==> src/rtl/archel_dbg_pkg.sv <==
// Shared types and defaults for the archel debug/run-control blocks.
package archel_dbg_pkg;

    typedef enum logic [1:0] {
        StRun      = 2'd0,
        StHalt     = 2'd1,
        StStepping = 2'd2
    } run_state_e;

    localparam int unsigned BP_IDX_W            = 3;
    localparam int unsigned DEF_DEBOUNCE_CYCLES = 4;
    localparam int unsigned DEF_REPEAT_CYCLES   = 16;

endpackage

==> src/rtl/archel_btn_debounce.sv <==
// Button conditioner: 2-FF sync, debounce counter, one-cycle press pulse and
// auto-repeat pulses while the debounced level stays high.
module archel_btn_debounce
    import archel_dbg_pkg::*;
#(
    parameter int unsigned DEBOUNCE_CYCLES = DEF_DEBOUNCE_CYCLES,
    parameter int unsigned REPEAT_CYCLES   = DEF_REPEAT_CYCLES
) (
    input  logic clk,
    input  logic rst_n,
    input  logic btn,
    output logic pulse
);

    localparam int unsigned DB_MAX = (DEBOUNCE_CYCLES > 0) ? DEBOUNCE_CYCLES - 1 : 0;
    localparam int unsigned DB_W   = (DB_MAX > 0) ? $clog2(DB_MAX + 1) : 1;
    localparam int unsigned RP_MAX = (REPEAT_CYCLES > 0) ? REPEAT_CYCLES - 1 : 0;
    localparam int unsigned RP_W   = (RP_MAX > 0) ? $clog2(RP_MAX + 1) : 1;
    localparam logic [DB_W-1:0] DB_LAST = DB_W'(DB_MAX);
    localparam logic [RP_W-1:0] RP_LAST = RP_W'(RP_MAX);
    localparam logic REPEAT_ON = (REPEAT_CYCLES != 0);

    logic            sync1_q, sync2_q;
    logic            level_q, level_d;
    logic            prev_q;
    logic [DB_W-1:0] cnt_q, cnt_d;
    logic [RP_W-1:0] rep_q, rep_d;
    logic            pulse_q, pulse_d;
    logic            rise, rep_hit;

    // The level only flips after DEBOUNCE_CYCLES consecutive differing samples.
    always_comb begin
        level_d = level_q;
        cnt_d   = cnt_q;
        if (sync2_q == level_q) begin
            cnt_d = '0;
        end else if (cnt_q == DB_LAST) begin
            level_d = sync2_q;
            cnt_d   = '0;
        end else begin
            cnt_d = cnt_q + DB_W'(1);
        end
    end

    always_comb begin
        rise    = level_q & ~prev_q;
        rep_hit = REPEAT_ON & level_q & prev_q & (rep_q == RP_LAST);
        pulse_d = rise | rep_hit;
        if (!level_q || rise || rep_hit) begin
            rep_d = '0;
        end else begin
            rep_d = rep_q + RP_W'(1);
        end
    end

    always_ff @(posedge clk or negedge rst_n) begin
        if (!rst_n) begin
            sync1_q <= 1'b0;
            sync2_q <= 1'b0;
            level_q <= 1'b0;
            prev_q  <= 1'b0;
            cnt_q   <= '0;
            rep_q   <= '0;
            pulse_q <= 1'b0;
        end else begin
            sync1_q <= btn;
            sync2_q <= sync1_q;
            level_q <= level_d;
            prev_q  <= level_q;
            cnt_q   <= cnt_d;
            rep_q   <= rep_d;
            pulse_q <= pulse_d;
        end
    end

    assign pulse = pulse_q;

endmodule

==> src/rtl/archel_run_ctrl.sv <==
// Run/pause/step controller for the archel core: gates CPU_EN at instruction
// boundaries, supports step bursts, auto-repeat stepping and PC breakpoints.
module archel_run_ctrl
    import archel_dbg_pkg::*;
#(
    parameter int unsigned DEBOUNCE_CYCLES = DEF_DEBOUNCE_CYCLES,
    parameter int unsigned REPEAT_CYCLES   = DEF_REPEAT_CYCLES,
    parameter int unsigned STEP_W          = 8,
    parameter int unsigned PC_W            = 16,
    parameter int unsigned N_BP            = 2
) (
    input  logic                   clk,
    input  logic                   rst_n,
    input  logic                   pause,
    input  logic                   step,
    input  logic [STEP_W-1:0]      step_count,
    input  logic                   instr_done,
    input  logic [PC_W-1:0]        pc_next,
    input  logic [N_BP*PC_W-1:0]   bp_addr,
    input  logic [N_BP-1:0]        bp_en,
    output logic                   cpu_en,
    output logic                   halted,
    output logic                   bp_hit,
    output logic [BP_IDX_W-1:0]    bp_idx,
    output logic [STEP_W-1:0]      steps_left,
    output logic [1:0]             state
);

    logic pause_s1_q, pause_s2_q;
    logic stp_req;

    archel_btn_debounce #(
        .DEBOUNCE_CYCLES (DEBOUNCE_CYCLES),
        .REPEAT_CYCLES   (REPEAT_CYCLES)
    ) u_step_btn (
        .clk   (clk),
        .rst_n (rst_n),
        .btn   (step),
        .pulse (stp_req)
    );

    run_state_e          state_q, state_d;
    logic [STEP_W-1:0]   steps_q, steps_d;
    logic                bp_hit_q, bp_hit_d;
    logic [BP_IDX_W-1:0] bp_idx_q, bp_idx_d;
    logic                cpu_en_q, halted_q;
    logic                done;
    logic                bp_any;
    logic [BP_IDX_W-1:0] bp_sel;
    logic [STEP_W-1:0]   burst_len;
    logic [STEP_W-1:0]   steps_dec;

    // INSTR_DONE is only meaningful while the core is actually enabled.
    assign done      = instr_done & cpu_en_q;
    assign burst_len = (step_count == '0) ? STEP_W'(1) : step_count;
    assign steps_dec = (steps_q == '0) ? '0 : steps_q - STEP_W'(1);

    // Scan downwards so the lowest matching slot is the one reported.
    always_comb begin
        bp_any = 1'b0;
        bp_sel = '0;
        for (int i = int'(N_BP) - 1; i >= 0; i--) begin
            if (bp_en[i] && (bp_addr[i*PC_W +: PC_W] == pc_next)) begin
                bp_any = 1'b1;
                bp_sel = BP_IDX_W'(i);
            end
        end
    end

    always_comb begin
        state_d  = state_q;
        steps_d  = steps_q;
        bp_hit_d = bp_hit_q;
        bp_idx_d = bp_idx_q;
        case (state_q)
            StRun: begin
                if (done) begin
                    if (bp_any) begin
                        state_d  = StHalt;
                        bp_hit_d = 1'b1;
                        bp_idx_d = bp_sel;
                    end else if (pause_s2_q) begin
                        state_d = StHalt;
                    end
                end
            end
            StHalt: begin
                if (stp_req) begin
                    steps_d  = burst_len;
                    bp_hit_d = 1'b0;
                    state_d  = pause_s2_q ? StStepping : StRun;
                end else if (!pause_s2_q && !bp_hit_q) begin
                    state_d = StRun;
                end
            end
            StStepping: begin
                if (done) begin
                    steps_d = steps_dec;
                    if (bp_any) begin
                        state_d  = StHalt;
                        bp_hit_d = 1'b1;
                        bp_idx_d = bp_sel;
                    end else if (steps_dec == '0) begin
                        state_d = StHalt;
                    end
                end
            end
            default: state_d = StRun;
        endcase
    end

    always_ff @(posedge clk or negedge rst_n) begin
        if (!rst_n) begin
            pause_s1_q <= 1'b0;
            pause_s2_q <= 1'b0;
            state_q    <= StRun;
            steps_q    <= '0;
            bp_hit_q   <= 1'b0;
            bp_idx_q   <= '0;
            cpu_en_q   <= 1'b0;
            halted_q   <= 1'b0;
        end else begin
            pause_s1_q <= pause;
            pause_s2_q <= pause_s1_q;
            state_q    <= state_d;
            steps_q    <= steps_d;
            bp_hit_q   <= bp_hit_d;
            bp_idx_q   <= bp_idx_d;
            cpu_en_q   <= (state_d != StHalt);
            halted_q   <= (state_d == StHalt);
        end
    end

    assign cpu_en     = cpu_en_q;
    assign halted     = halted_q;
    assign bp_hit     = bp_hit_q;
    assign bp_idx     = bp_idx_q;
    assign steps_left = steps_q;
    assign state      = state_q;

endmodule

==> config.mk <==
export PLATFORM = ihp-sg13g2
export DESIGN_NAME = archel_run_ctrl
export DESIGN_NICKNAME = d
export VERILOG_FILES = /design/src/rtl/archel_dbg_pkg.sv /design/src/rtl/archel_btn_debounce.sv /design/src/rtl/archel_run_ctrl.sv
export SDC_FILE = /design/constraint.sdc
export NUM_CORES = 1
export LEC_CHECK = 0
export BUFFER_PORTS_ARGS = -buffer_cell sg13g2_buf_2
export CELL_PAD_IN_SITES_DETAIL_PLACEMENT = 0
export CELL_PAD_IN_SITES_GLOBAL_PLACEMENT = 1
export CORE_MARGIN = 30
export CORE_UTILIZATION = 30
export CTS_CLUSTER_SIZE = 8
export DETAILED_ROUTE_END_ITERATION = 8
export PLACE_DENSITY = 0.72
export SYNTH_ARGS = -nofsm -noshare
export SYNTH_HDL_FRONTEND = slang
export SYNTH_HIERARCHICAL = 1
export SYNTH_SLANG_ARGS = --single-unit
==> constraint.sdc <==
create_clock -name clk -period 1.4 [get_ports clk]
set_clock_uncertainty 0.05 [all_clocks]
set_input_delay 0.28 -clock clk [delete_from_list [all_inputs] [get_ports clk]]
set_output_delay 0.28 -clock clk [all_outputs]
set_load 0.02 [all_outputs]
Yosys cells after proc, flatten, opt, wreduce, memory -nomap -nowiden --
Cells that the tools add are included.
Storage, ports and cells: flip-flop bits (word level) 29, bits of input ports 63, output and inout port bits 16, logic and storage cells 83
Operators by class: mux-type cells 26, eq/ne operators 13, bitwise logic cells 7, reductions and logical operators 19, add/sub/neg operators 3
Operator list (count):
- $eq 16x16->1 | 2
- $mux 8 | 4
- $logic_not 8->1 | 3
- $mux 2 | 11
- $pmux 8 s2 | 1
- $ne 2x1->1 const B | 4
- $sub 8x1->8 const B | 1
- $mux 1 | 6
- $pmux 2 s3 | 1
- $reduce_and 3->1 | 2
- $add 4x1->4 const B | 1
- $and 1x1->1 | 4
- $eq 2x1->1 const B | 2
- $eq 2x2->1 const B | 2
- $eq 4x4->1 const B | 1
- $mux 4 | 1
- $reduce_and 4->1 | 1
- $reduce_bool 2->1 | 2
- $logic_and 1x1->1 | 3
- $logic_not 1->1 | 3
- $mux 3 | 1
- $add 2x1->2 const B | 1
- $logic_not 2->1 | 1
- $logic_or 1x1->1 | 2
- 7 further kinds | 8

Logic depth before layout (Yosys ltp) --
Gate-level depths: netlist (run 1).
depth after elaboration 8, mapped depth 6, gate-level depth less buffers 5

Cells and area by module --
The synthesis (run 1) kept the hierarchy.
By module, submodules not included:
- archel_run_ctrl | sequential area each 734.8 sq um, area each 2157.1 sq um, cells an instance 144, times used 1
- archel_btn_debounce | sequential area each 538.9 sq um, area each 729.4 sq um, cells an instance 30, times used 1

Worst setup path before layout (run 1) --
No wires, ideal clock.
path type input -> register, from in bp_addr[28], to reg cpu_en_q (netlist: cpu_en), setup time 0.119 ns, data arrival time 0.926 ns, slack 0.305 ns, stages on the path 5, cell sequence xnor2_1 nand4_1 nor4_2 a22oi_1 a21o_1
On the way: cells in the longest elaborated chain, start to end 8, elaborated cells on any way between the ends 10
RTL lines:
- from (decl) | RTL line archel_run_ctrl.sv:19 | input logic [N_BP*PC_W-1:0] bp_addr,
- $eq 16x16->1 (*) | RTL line archel_run_ctrl.sv:63 | if (bp_en[i] && (bp_addr[i*PC_W +: PC_W] == pc_next)) begin
- $logic_and 1x1->1 (*) | RTL line archel_run_ctrl.sv:63
- $mux 1 (*) (2 in a row) | RTL line archel_run_ctrl.sv:63
- $mux 2, on equally long branches | RTL line archel_run_ctrl.sv:99, archel_run_ctrl.sv:78
- $mux 2, on equally long branches | RTL line archel_run_ctrl.sv:97, archel_run_ctrl.sv:77
- $pmux 2 s3 (*) | RTL line archel_run_ctrl.sv:75 | case (state_q)
- $ne 2x1->1 (*) | RTL line archel_run_ctrl.sv:129 | cpu_en_q <= (state_d != StHalt);
- to (signal assigned) | RTL line archel_run_ctrl.sv:129
- to (decl) | RTL line archel_run_ctrl.sv:46 | logic cpu_en_q, halted_q;
Mark *: on every way between the ends. The rest lies on a longest branch, timed or not. A chain may end at the register's enable or synchronous reset.

Worst setup path in the final report (run 1) --
from reg steps_q[4] (netlist: steps_left[4]), to reg cpu_en_q (netlist: cpu_en)
On the way: cells in the longest elaborated chain, start to end 8, elaborated cells on any way between the ends 9
RTL lines:
- from (decl) | RTL line archel_run_ctrl.sv:43 | logic [STEP_W-1:0] steps_q, steps_d;
- from (signal assigned) | RTL line archel_run_ctrl.sv:126 | steps_q <= steps_d;
- $sub 8x1->8 / $logic_not 8->1 (equally long branches) | RTL line archel_run_ctrl.sv:56 | assign steps_dec = (steps_q == '0) ? '0 : steps_q - STEP_W'(1);
- $mux 8 (*) | RTL line archel_run_ctrl.sv:56
- $logic_not 8->1 (*) | RTL line archel_run_ctrl.sv:103 | end else if (steps_dec == '0) begin
- $mux 2 (*) | RTL line archel_run_ctrl.sv:103
- $mux 2 (*) | RTL line archel_run_ctrl.sv:99 | if (bp_any) begin
- $mux 2 (*) | RTL line archel_run_ctrl.sv:97 | if (done) begin
- $pmux 2 s3 (*) | RTL line archel_run_ctrl.sv:75
- $ne 2x1->1 (*) | RTL line archel_run_ctrl.sv:129
Marks and branches as above.

==> impl_metrics.env, run 1 <==
export IMPL_layout_common_cells="buf_2 (76), xnor2_1 (35), dfrbpq_1 (26)"
export IMPL_cts_tree="built"
export IMPL_cts_setup_buffers=0
export IMPL_setup_slack_ns=0.232
export IMPL_tapCellCount=0
export IMPL_max_stage_delay_ns=0.24
export IMPL_ys_ff_latch=26
export IMPL_critPathSlowestCell="dfrbpq_1"
export IMPL_root_buffer="buf_4"
export IMPL_maxSlewHeadroom_pct=89.6
export IMPL_grt_pass1_wl_um=10700
export IMPL_layout_drive_gt1_share_pct=33.3
export IMPL_drt_wl_total_um=7530
export IMPL_viasPerCell=5.35
export IMPL_gp_congestion=0.602
export IMPL_cts_buffers=5
export IMPL_ant_nets=0
export IMPL_gr_total_overflow=0
export IMPL_layout_min_cycle_time_ns=1.17
export IMPL_layout_commonest_cell="buf_2"
export IMPL_die_height_um=158
export IMPL_cts_htree_levels=2
export IMPL_pwr_share_seq_pct=55.3
export IMPL_setup_viol=0
export IMPL_cp_top_family="simple AND/OR/NAND/NOR gates"
export IMPL_worstSetupPathType="flip-flop to flip-flop"
export IMPL_wl_per_cell_um=28.5
export IMPL_power_density_nw_per_um2=731
export IMPL_cts_hold_fix_buffers=0
export IMPL_synthCells=174
export IMPL_ys_seq_area_share_pct=44.1
export IMPL_crit_chain="nor4_2 -> inv_1 -> nor4_1 -> a21oi_1 -> a21o_1"
export IMPL_crit_path_max_fanout=5
export IMPL_clock_path_buffers=2
export IMPL_fin_crit_sh_pct=83.4
export IMPL_syn2layout_area_growth_pct=28.0
export IMPL_synth_warnings=4
export IMPL_drv_fanout=0
export IMPL_switching_share_pct=31.2
export IMPL_synth_cell_types=27
export IMPL_io_pins=79
export IMPL_grt_max_degree=9
export IMPL_hpwlAfterDp_um=6580
export IMPL_clkPwrFrac_pct=10.7
export IMPL_pre_cts_slack_ns=0.0922
export IMPL_mappedNetlistArea_um2=2890
export IMPL_final_nets=327
export IMPL_clock_sink_count=26
export IMPL_p_leak_nw=358
export IMPL_dieWidth_um=158
export IMPL_worst_path_buf_inv=1
export IMPL_fp_coreArea_um2=9210
export IMPL_endpoint_kind="flip-flop"
export IMPL_antennaDiodeCount=0
export IMPL_maxSlewViolCount=0
export IMPL_setup_tns_ns=0
export IMPL_portBuffers=76
export IMPL_clk_pin_slew_ns=0.05
export IMPL_clock_latency_ns=0.19
export IMPL_worstPathRequired_ns=1.44
export IMPL_drc_errors=0
export IMPL_arrival_ns=1.20
export IMPL_status="finished clean"
export IMPL_fill_cells=605
export IMPL_finalHoldViolations=0
export IMPL_tightestPinTransition_ns=0.261
export IMPL_drt_pass1_iter_count=4
export IMPL_p_int_mw=1.86
export IMPL_hold_path_class="primary input to flip-flop"
export IMPL_grt_pass1_vias=1543
export IMPL_power_switching_mw=0.844
export IMPL_placed_area_um2=3610
export IMPL_cp_start_kind="flip-flop"
export IMPL_drt_initial_drc_count=48
export IMPL_rows=25
export IMPL_power_mw=2.70
export IMPL_vias=1413
export IMPL_initial_utilization_pct=31.3
export IMPL_p_comb_share_pct=34.0
export IMPL_die_area_um2=25000
export IMPL_design_area_um2=3690
export IMPL_antenna_found_initial=0
export IMPL_avgSynthCellArea_um2=16.6
export IMPL_maxCapViolCount=0
export IMPL_grt_total_usage_pct=4.12
export IMPL_max_freq_ghz=0.856
export IMPL_rsz0062_at_grt="no"
export IMPL_ir_drop_mv=10.3
export IMPL_cts_resized=0
==> worst reg2reg max path, delay by kind of cell, from the launching register on <==
family / cells / stage delay (ns)
and+or+nand+nor: 2 / 0.45
AOI/OAI and AO/OA: 2 / 0.26
DFF: 1 / 0.24
buffers and inverters: 1 / 0.06
==> cells by family (layout without fill, tap and decap cells) <==
group	Yosys count	count (layout)	share of synthesized area, %
DFF	26	26	44.1
other	1	2	0.251
AOI/OAI and AO/OA	37	37	12.9
muxes	1	1	0.629
and+or+nand+nor	60	60	20.4
xor gates and xnor gates	37	37	18.6
buffers and inverters	12	101	3.14
==> layer usage <==
metal | track usage, % | wire [um]
Metal2 | 8.30 | 3380
Metal3 | 8.14 | 4080
Metal4 | 0 | 60
Metal5 | 0 | 0
==> final timing paths <==
path | start | cells after the start | slack [ns] | to
max in group asynchronous | rst_n | 2 | 0.73 | bp_idx[0]$_DFFE_PN0P_
worst min-delay path | pause | 1 | 0.12 | pause_s1_q$_DFF_PN0_
worst min register to register | pause_s1_q$_DFF_PN0_ | 0 | 0.15 | pause_s2_q$_DFF_PN0_
worst max register to register | steps_left[4]$_DFFE_PN0P_ | 5 | 0.23 | cpu_en$_DFF_PN0_
worst max-delay path | steps_left[4]$_DFFE_PN0P_ | 5 | 0.23 | cpu_en$_DFF_PN0_
min in group asynchronous | rst_n | 1 | 0.29 | steps_left[7]$_DFFE_PN0P_
==> per-stage QoR <==
step                std cells  hold WS [ns]  util (%)
global route              264         0.102      40.1
detailed placement        257         0.141      39.2
finish                    264         0.124      40.1
CTS                       264         0.113      40.1
floorplan                 175         0.134         -
global placement          257         0.135      39.2
==> state kept, by name, summed over array words and instances, names as in the netlist <==
| register | count |
|---|---|
| steps_left | 8 |
| u_step_btn/rep_q | 4 |
| u_step_btn/cnt_q | 2 |
| bp_hit | 1 |
| bp_idx | 1 |
| cpu_en | 1 |
| halted | 1 |
| pause_s1_q | 1 |
| pause_s2_q | 1 |
| state | 1 |
| u_step_btn/level_q | 1 |
| u_step_btn/prev_q | 1 |
| u_step_btn/pulse | 1 |
| u_step_btn/sync1_q | 1 |
| u_step_btn/sync2_q | 1 |
==> power groups by stage <==
stage                     clock network (mW)  registers, mW  logic, mW
after floorplan                            0           1.55      0.534
after global placement                     0           1.50      0.928
after detailed placement                   0           1.51      0.923
after CTS                              0.305           1.49      0.930
after global routing                   0.328           1.51       1.02
final                                  0.290           1.49      0.917
==> cell usage after synthesis, drive strengths merged <==
cell type	number	area, um^2
nand3b	2	25.4
a221oi	1	14.5
nand2	10	72.6
nor2	16	116
nand3	7	63.5
xnor2	35	508
a21o	4	50.8
tielo	1	7.26
dfrbpq	26	1270
buf	5	52.6
o21ai	16	145
a21oi	10	96.2
a22oi	6	65.1
and2	4	36.3
nand4	7	76.2
and3	2	25.4
mux2	1	18.1
nor2b	2	21.8
inv	7	38.1
nor4	6	109
nand2b	1	14.5
xor2	2	29.0
nor3	3	27.2
==> area by class of cell <==
type / instances / area [um^2] / share of cell area [%]
Timing Repair Buffer: 87 / 769 / 20.8
Sequential cell: 26 / 1270 / 34.5
Multi-Input combinational cell: 135 / 1520 / 41.0
Clock inverter: 2 / 10.9 / 0.295
Tie cell: 2 / 14.5 / 0.393
Clock buffer: 5 / 72.6 / 1.96
Inverter: 7 / 38.1 / 1.03
Power figures use the tool's default switching activity.
==> run 2, diff against run 1 <==
ABC_AREA = 1   (was default)
clock period = 1.1 ns   (was 1.4 ns; I/O delays follow)
==> run 2 against run 1 <==
The flow now finishes with violations (negative setup slack). Routed wire length increased by 18%. Sequential cell count unchanged. Fmax decreased by 6.4%. Combinational power increased by 22%. Final area increased by 17%. Non-clock buffer count increased by 33. Critical path type unchanged. Largest cell class unchanged.
==> impl_metrics.env, run 2 <==
export IMPL_die_height_um=164
export IMPL_portBuffers=76
export IMPL_max_freq_ghz=0.801
export IMPL_endpoint_kind="flip-flop"
export IMPL_cts_tree="built"
export IMPL_cp_start_kind="flip-flop"
export IMPL_maxCapViolCount=0
export IMPL_ir_drop_mv=11.3
export IMPL_ys_top_cells_by_count="inv_1 (30), dfrbpq_1 (26), nand2_1 (23)"
export IMPL_layout_drive_gt1_share_pct=31.8
export IMPL_rsz0062_at_grt="yes"
export IMPL_clkPwrFrac_pct=12.3
export IMPL_crit_start="steps_left[1]$_DFFE_PN0P_"
export IMPL_drt_pass1_iter_count=4
export IMPL_hpwlAfterDp_um=7780
export IMPL_arrival_ns=1.29
export IMPL_initial_utilization_pct=30.5
export IMPL_antennaDiodeCount=0
export IMPL_worstReg2RegStart="steps_left[1]$_DFFE_PN0P_"
export IMPL_worstPathRequired_ns=1.14
export IMPL_grt_pass1_vias=1940
export IMPL_viasPerCell=5.13
export IMPL_layout_commonest_cell="buf_2"
export IMPL_gr_total_overflow=0
export IMPL_violations="negative setup slack"
export IMPL_hold_start="step"
export IMPL_avgSynthCellArea_um2=13.7
export IMPL_ys_flop_type="dfrbpq_1"
export IMPL_worstSetupPathType="flip-flop to flip-flop"
export IMPL_status="complete, but fails checks"
export IMPL_switching_share_pct=29.1
export IMPL_power_density_nw_per_um2=761
export IMPL_worstReg2RegEnd="halted$_DFF_PN0_"
export IMPL_maxSlewHeadroom_pct=92.2
export IMPL_p_int_mw=2.33
export IMPL_drt_initial_drc_count=73
export IMPL_synth_cell_types=28
export IMPL_holdWs_ns=0.0528
export IMPL_maxSlewViolCount=0
export IMPL_fp_coreArea_um2=10500
export IMPL_tightestPinTransition_ns=0.195
export IMPL_synthTopCellsByArea="dfrbpq_1 (40%), xnor2_1 (7.7%), nand2_1 (5.2%)"
export IMPL_clk_pin_slew_ns=0.06
export IMPL_hold_path_class="primary input to flip-flop"
export IMPL_clock_sink_count=26
export IMPL_drv_fanout=0
export IMPL_setup_slack_ns=-0.149
export IMPL_grt_pass1_wl_um=13000
export IMPL_cts_buffers=5
export IMPL_final_nets=420
export IMPL_fin_crit_sh_pct=114
export IMPL_rows=27
export IMPL_dpl_cell_count=349
export IMPL_power_mw=3.28
export IMPL_layout_common_cells="buf_2 (79), buf_1 (42), inv_1 (32)"
export IMPL_finalHoldViolations=0
export IMPL_gp_congestion=0.526
export IMPL_layout_min_cycle_time_ns=1.25
export IMPL_ys_seq_area_share_pct=39.6
export IMPL_grt_max_degree=9
export IMPL_pre_cts_slack_ns=-0.217
export IMPL_clock_latency_ns=0.21
export IMPL_cts_htree_levels=2
export IMPL_reg2reg_slack_ns=-0.15
export IMPL_drt_wl_total_um=8890
export IMPL_drc_errors=0
export IMPL_p_comb_share_pct=34.1
export IMPL_io_pins=79
export IMPL_mappedNetlistArea_um2=3220
export IMPL_stdcell_count=358
export IMPL_pwr_share_seq_pct=53.6
export IMPL_setup_tns_ns=-0.619
export IMPL_grt_total_usage_pct=4.48
export IMPL_root_buffer="buf_4"
export IMPL_ff2ff_path_depth=12
export IMPL_worstSetupEndpoint="halted$_DFF_PN0_"
export IMPL_yosysTopAreaCellShare_pct=39.6
export IMPL_tapCellCount=0
export IMPL_dieWidth_um=164
export IMPL_wl_per_cell_um=24.8
export IMPL_clock_path_buffers=2
export IMPL_p_leak_nw=403
export IMPL_yosysTopAreaCell="dfrbpq_1"
export IMPL_ant_nets=0
export IMPL_synth_warnings=4
export IMPL_fill_cells=708
export IMPL_synth_most_common_cell="inv_1"
export IMPL_synthCells=235
export IMPL_setup_viol=10
export IMPL_crit_path_max_fanout=3
export IMPL_die_area_um2=26700
export IMPL_syn2layout_area_growth_pct=34.0
export IMPL_largest_register_ffs=8
export IMPL_power_switching_mw=0.954
export IMPL_antenna_found_initial=0
export IMPL_ys_ff_latch=26
export IMPL_vias=1837
-- run 2: cell count changes after synthesis, moves of 5 or more --
cell | previous run | this run
nand2_2 | 0 | 8
a21oi_1 | 9 | 14
nor2_2 | 0 | 5
xnor2_1 | 35 | 17
nor3_1 | 3 | 8
nand3_1 | 7 | 14
nor2b_1 | 1 | 9
nand2_1 | 10 | 23
inv_1 | 7 | 30
o21ai_1 | 16 | 3
a22oi_1 | 6 | 15
nand2b_1 | 0 | 10
-- run 2: logic make-up after synthesis --
family / after synthesis / synth area share, %
AO/OA/AOI/OAI: 35 / 11.1
XOR/XNOR: 20 / 9.03
buffers and inverters: 39 / 7.67
flip-flops: 26 / 39.6
multiplexers: 1 / 0.564
other: 1 / 0.226
AND/OR/NAND/NOR: 113 / 31.8
-- run 2: worst max-delay path: stages (launching register included) --
cell and delay [ns]:
dfrbpq_2 0.20, nor2_2 0.06, nand4_1 0.11, buf_1 0.10, nor2_2 0.06, nand3_1 0.17
nand2_2 0.06, nand2_2 0.05, nor2_2 0.06, nand2_2 0.06, nand3_1 0.07, nand2_2 0.06
nand2b_2 0.03
-- run 2: layer usage --
metal | global-route usage (%) | routed length (um) | up-vias
Metal1 | - | - | 1031
Metal2 | 11.4 | 5100 | 795
Metal3 | 6.96 | 3750 | 11
Metal4 | 0 | 35 | 0
Metal5 | 0 | 0 | -
-- run 2: cell type report --
| type | count | area (um^2) | area share (%) |
|---|---|---|---|
| Multi-Input combinational cell | 169 | 1720 | 39.9 |
| Sequential cell | 26 | 1280 | 29.6 |
| Timing Repair Buffer | 120 | 1010 | 23.5 |
| Inverter | 33 | 196 | 4.55 |
| Clock buffer | 6 | 79.8 | 1.85 |
| Tie cell | 2 | 14.5 | 0.337 |
| Clock inverter | 2 | 10.9 | 0.253 |
-- run 2: worst min-delay path by stage --
stage / end / slack, ns / cells past startpoint
floorplan: pause_s2_q$_DFF_PN0_ / 0.13 / 0
global placement: u_step_btn/sync2_q$_DFF_PN0_ / 0.14 / 0
detailed placement: u_step_btn/sync2_q$_DFF_PN0_ / 0.13 / 0
CTS: u_step_btn/sync1_q$_DFF_PN0_ / 0.04 / 1
global route: u_step_btn/sync1_q$_DFF_PN0_ / 0.03 / 1
finish: u_step_btn/sync1_q$_DFF_PN0_ / 0.05 / 1
-- run 2: stage by stage --
step | area, um^2 | utilization, %
floorplan | 3230 | -
CTS | 4270 | 40.6
global route | 4310 | 40.9
detailed placement | 4180 | 39.7
global placement | 4180 | 39.7
finish | 4310 | 40.9
-- run 2: power groups by stage --
stage | logic (mW) | registers (mW) | clock network (mW)
floorplan | 0.562 | 1.86 | 0
global placement | 1.12 | 1.77 | 0
detailed placement | 1.12 | 1.78 | 0
CTS | 1.13 | 1.76 | 0.418
global route | 1.24 | 1.78 | 0.450
finish | 1.12 | 1.76 | 0.405
-- run 2: timing repair --
item	4_1_cts	5_1_grt
hold buffers	0	0
setup buffers	0	1
setup endpoints to repair	10	12
pin swaps	1	5
resized for setup	1	5
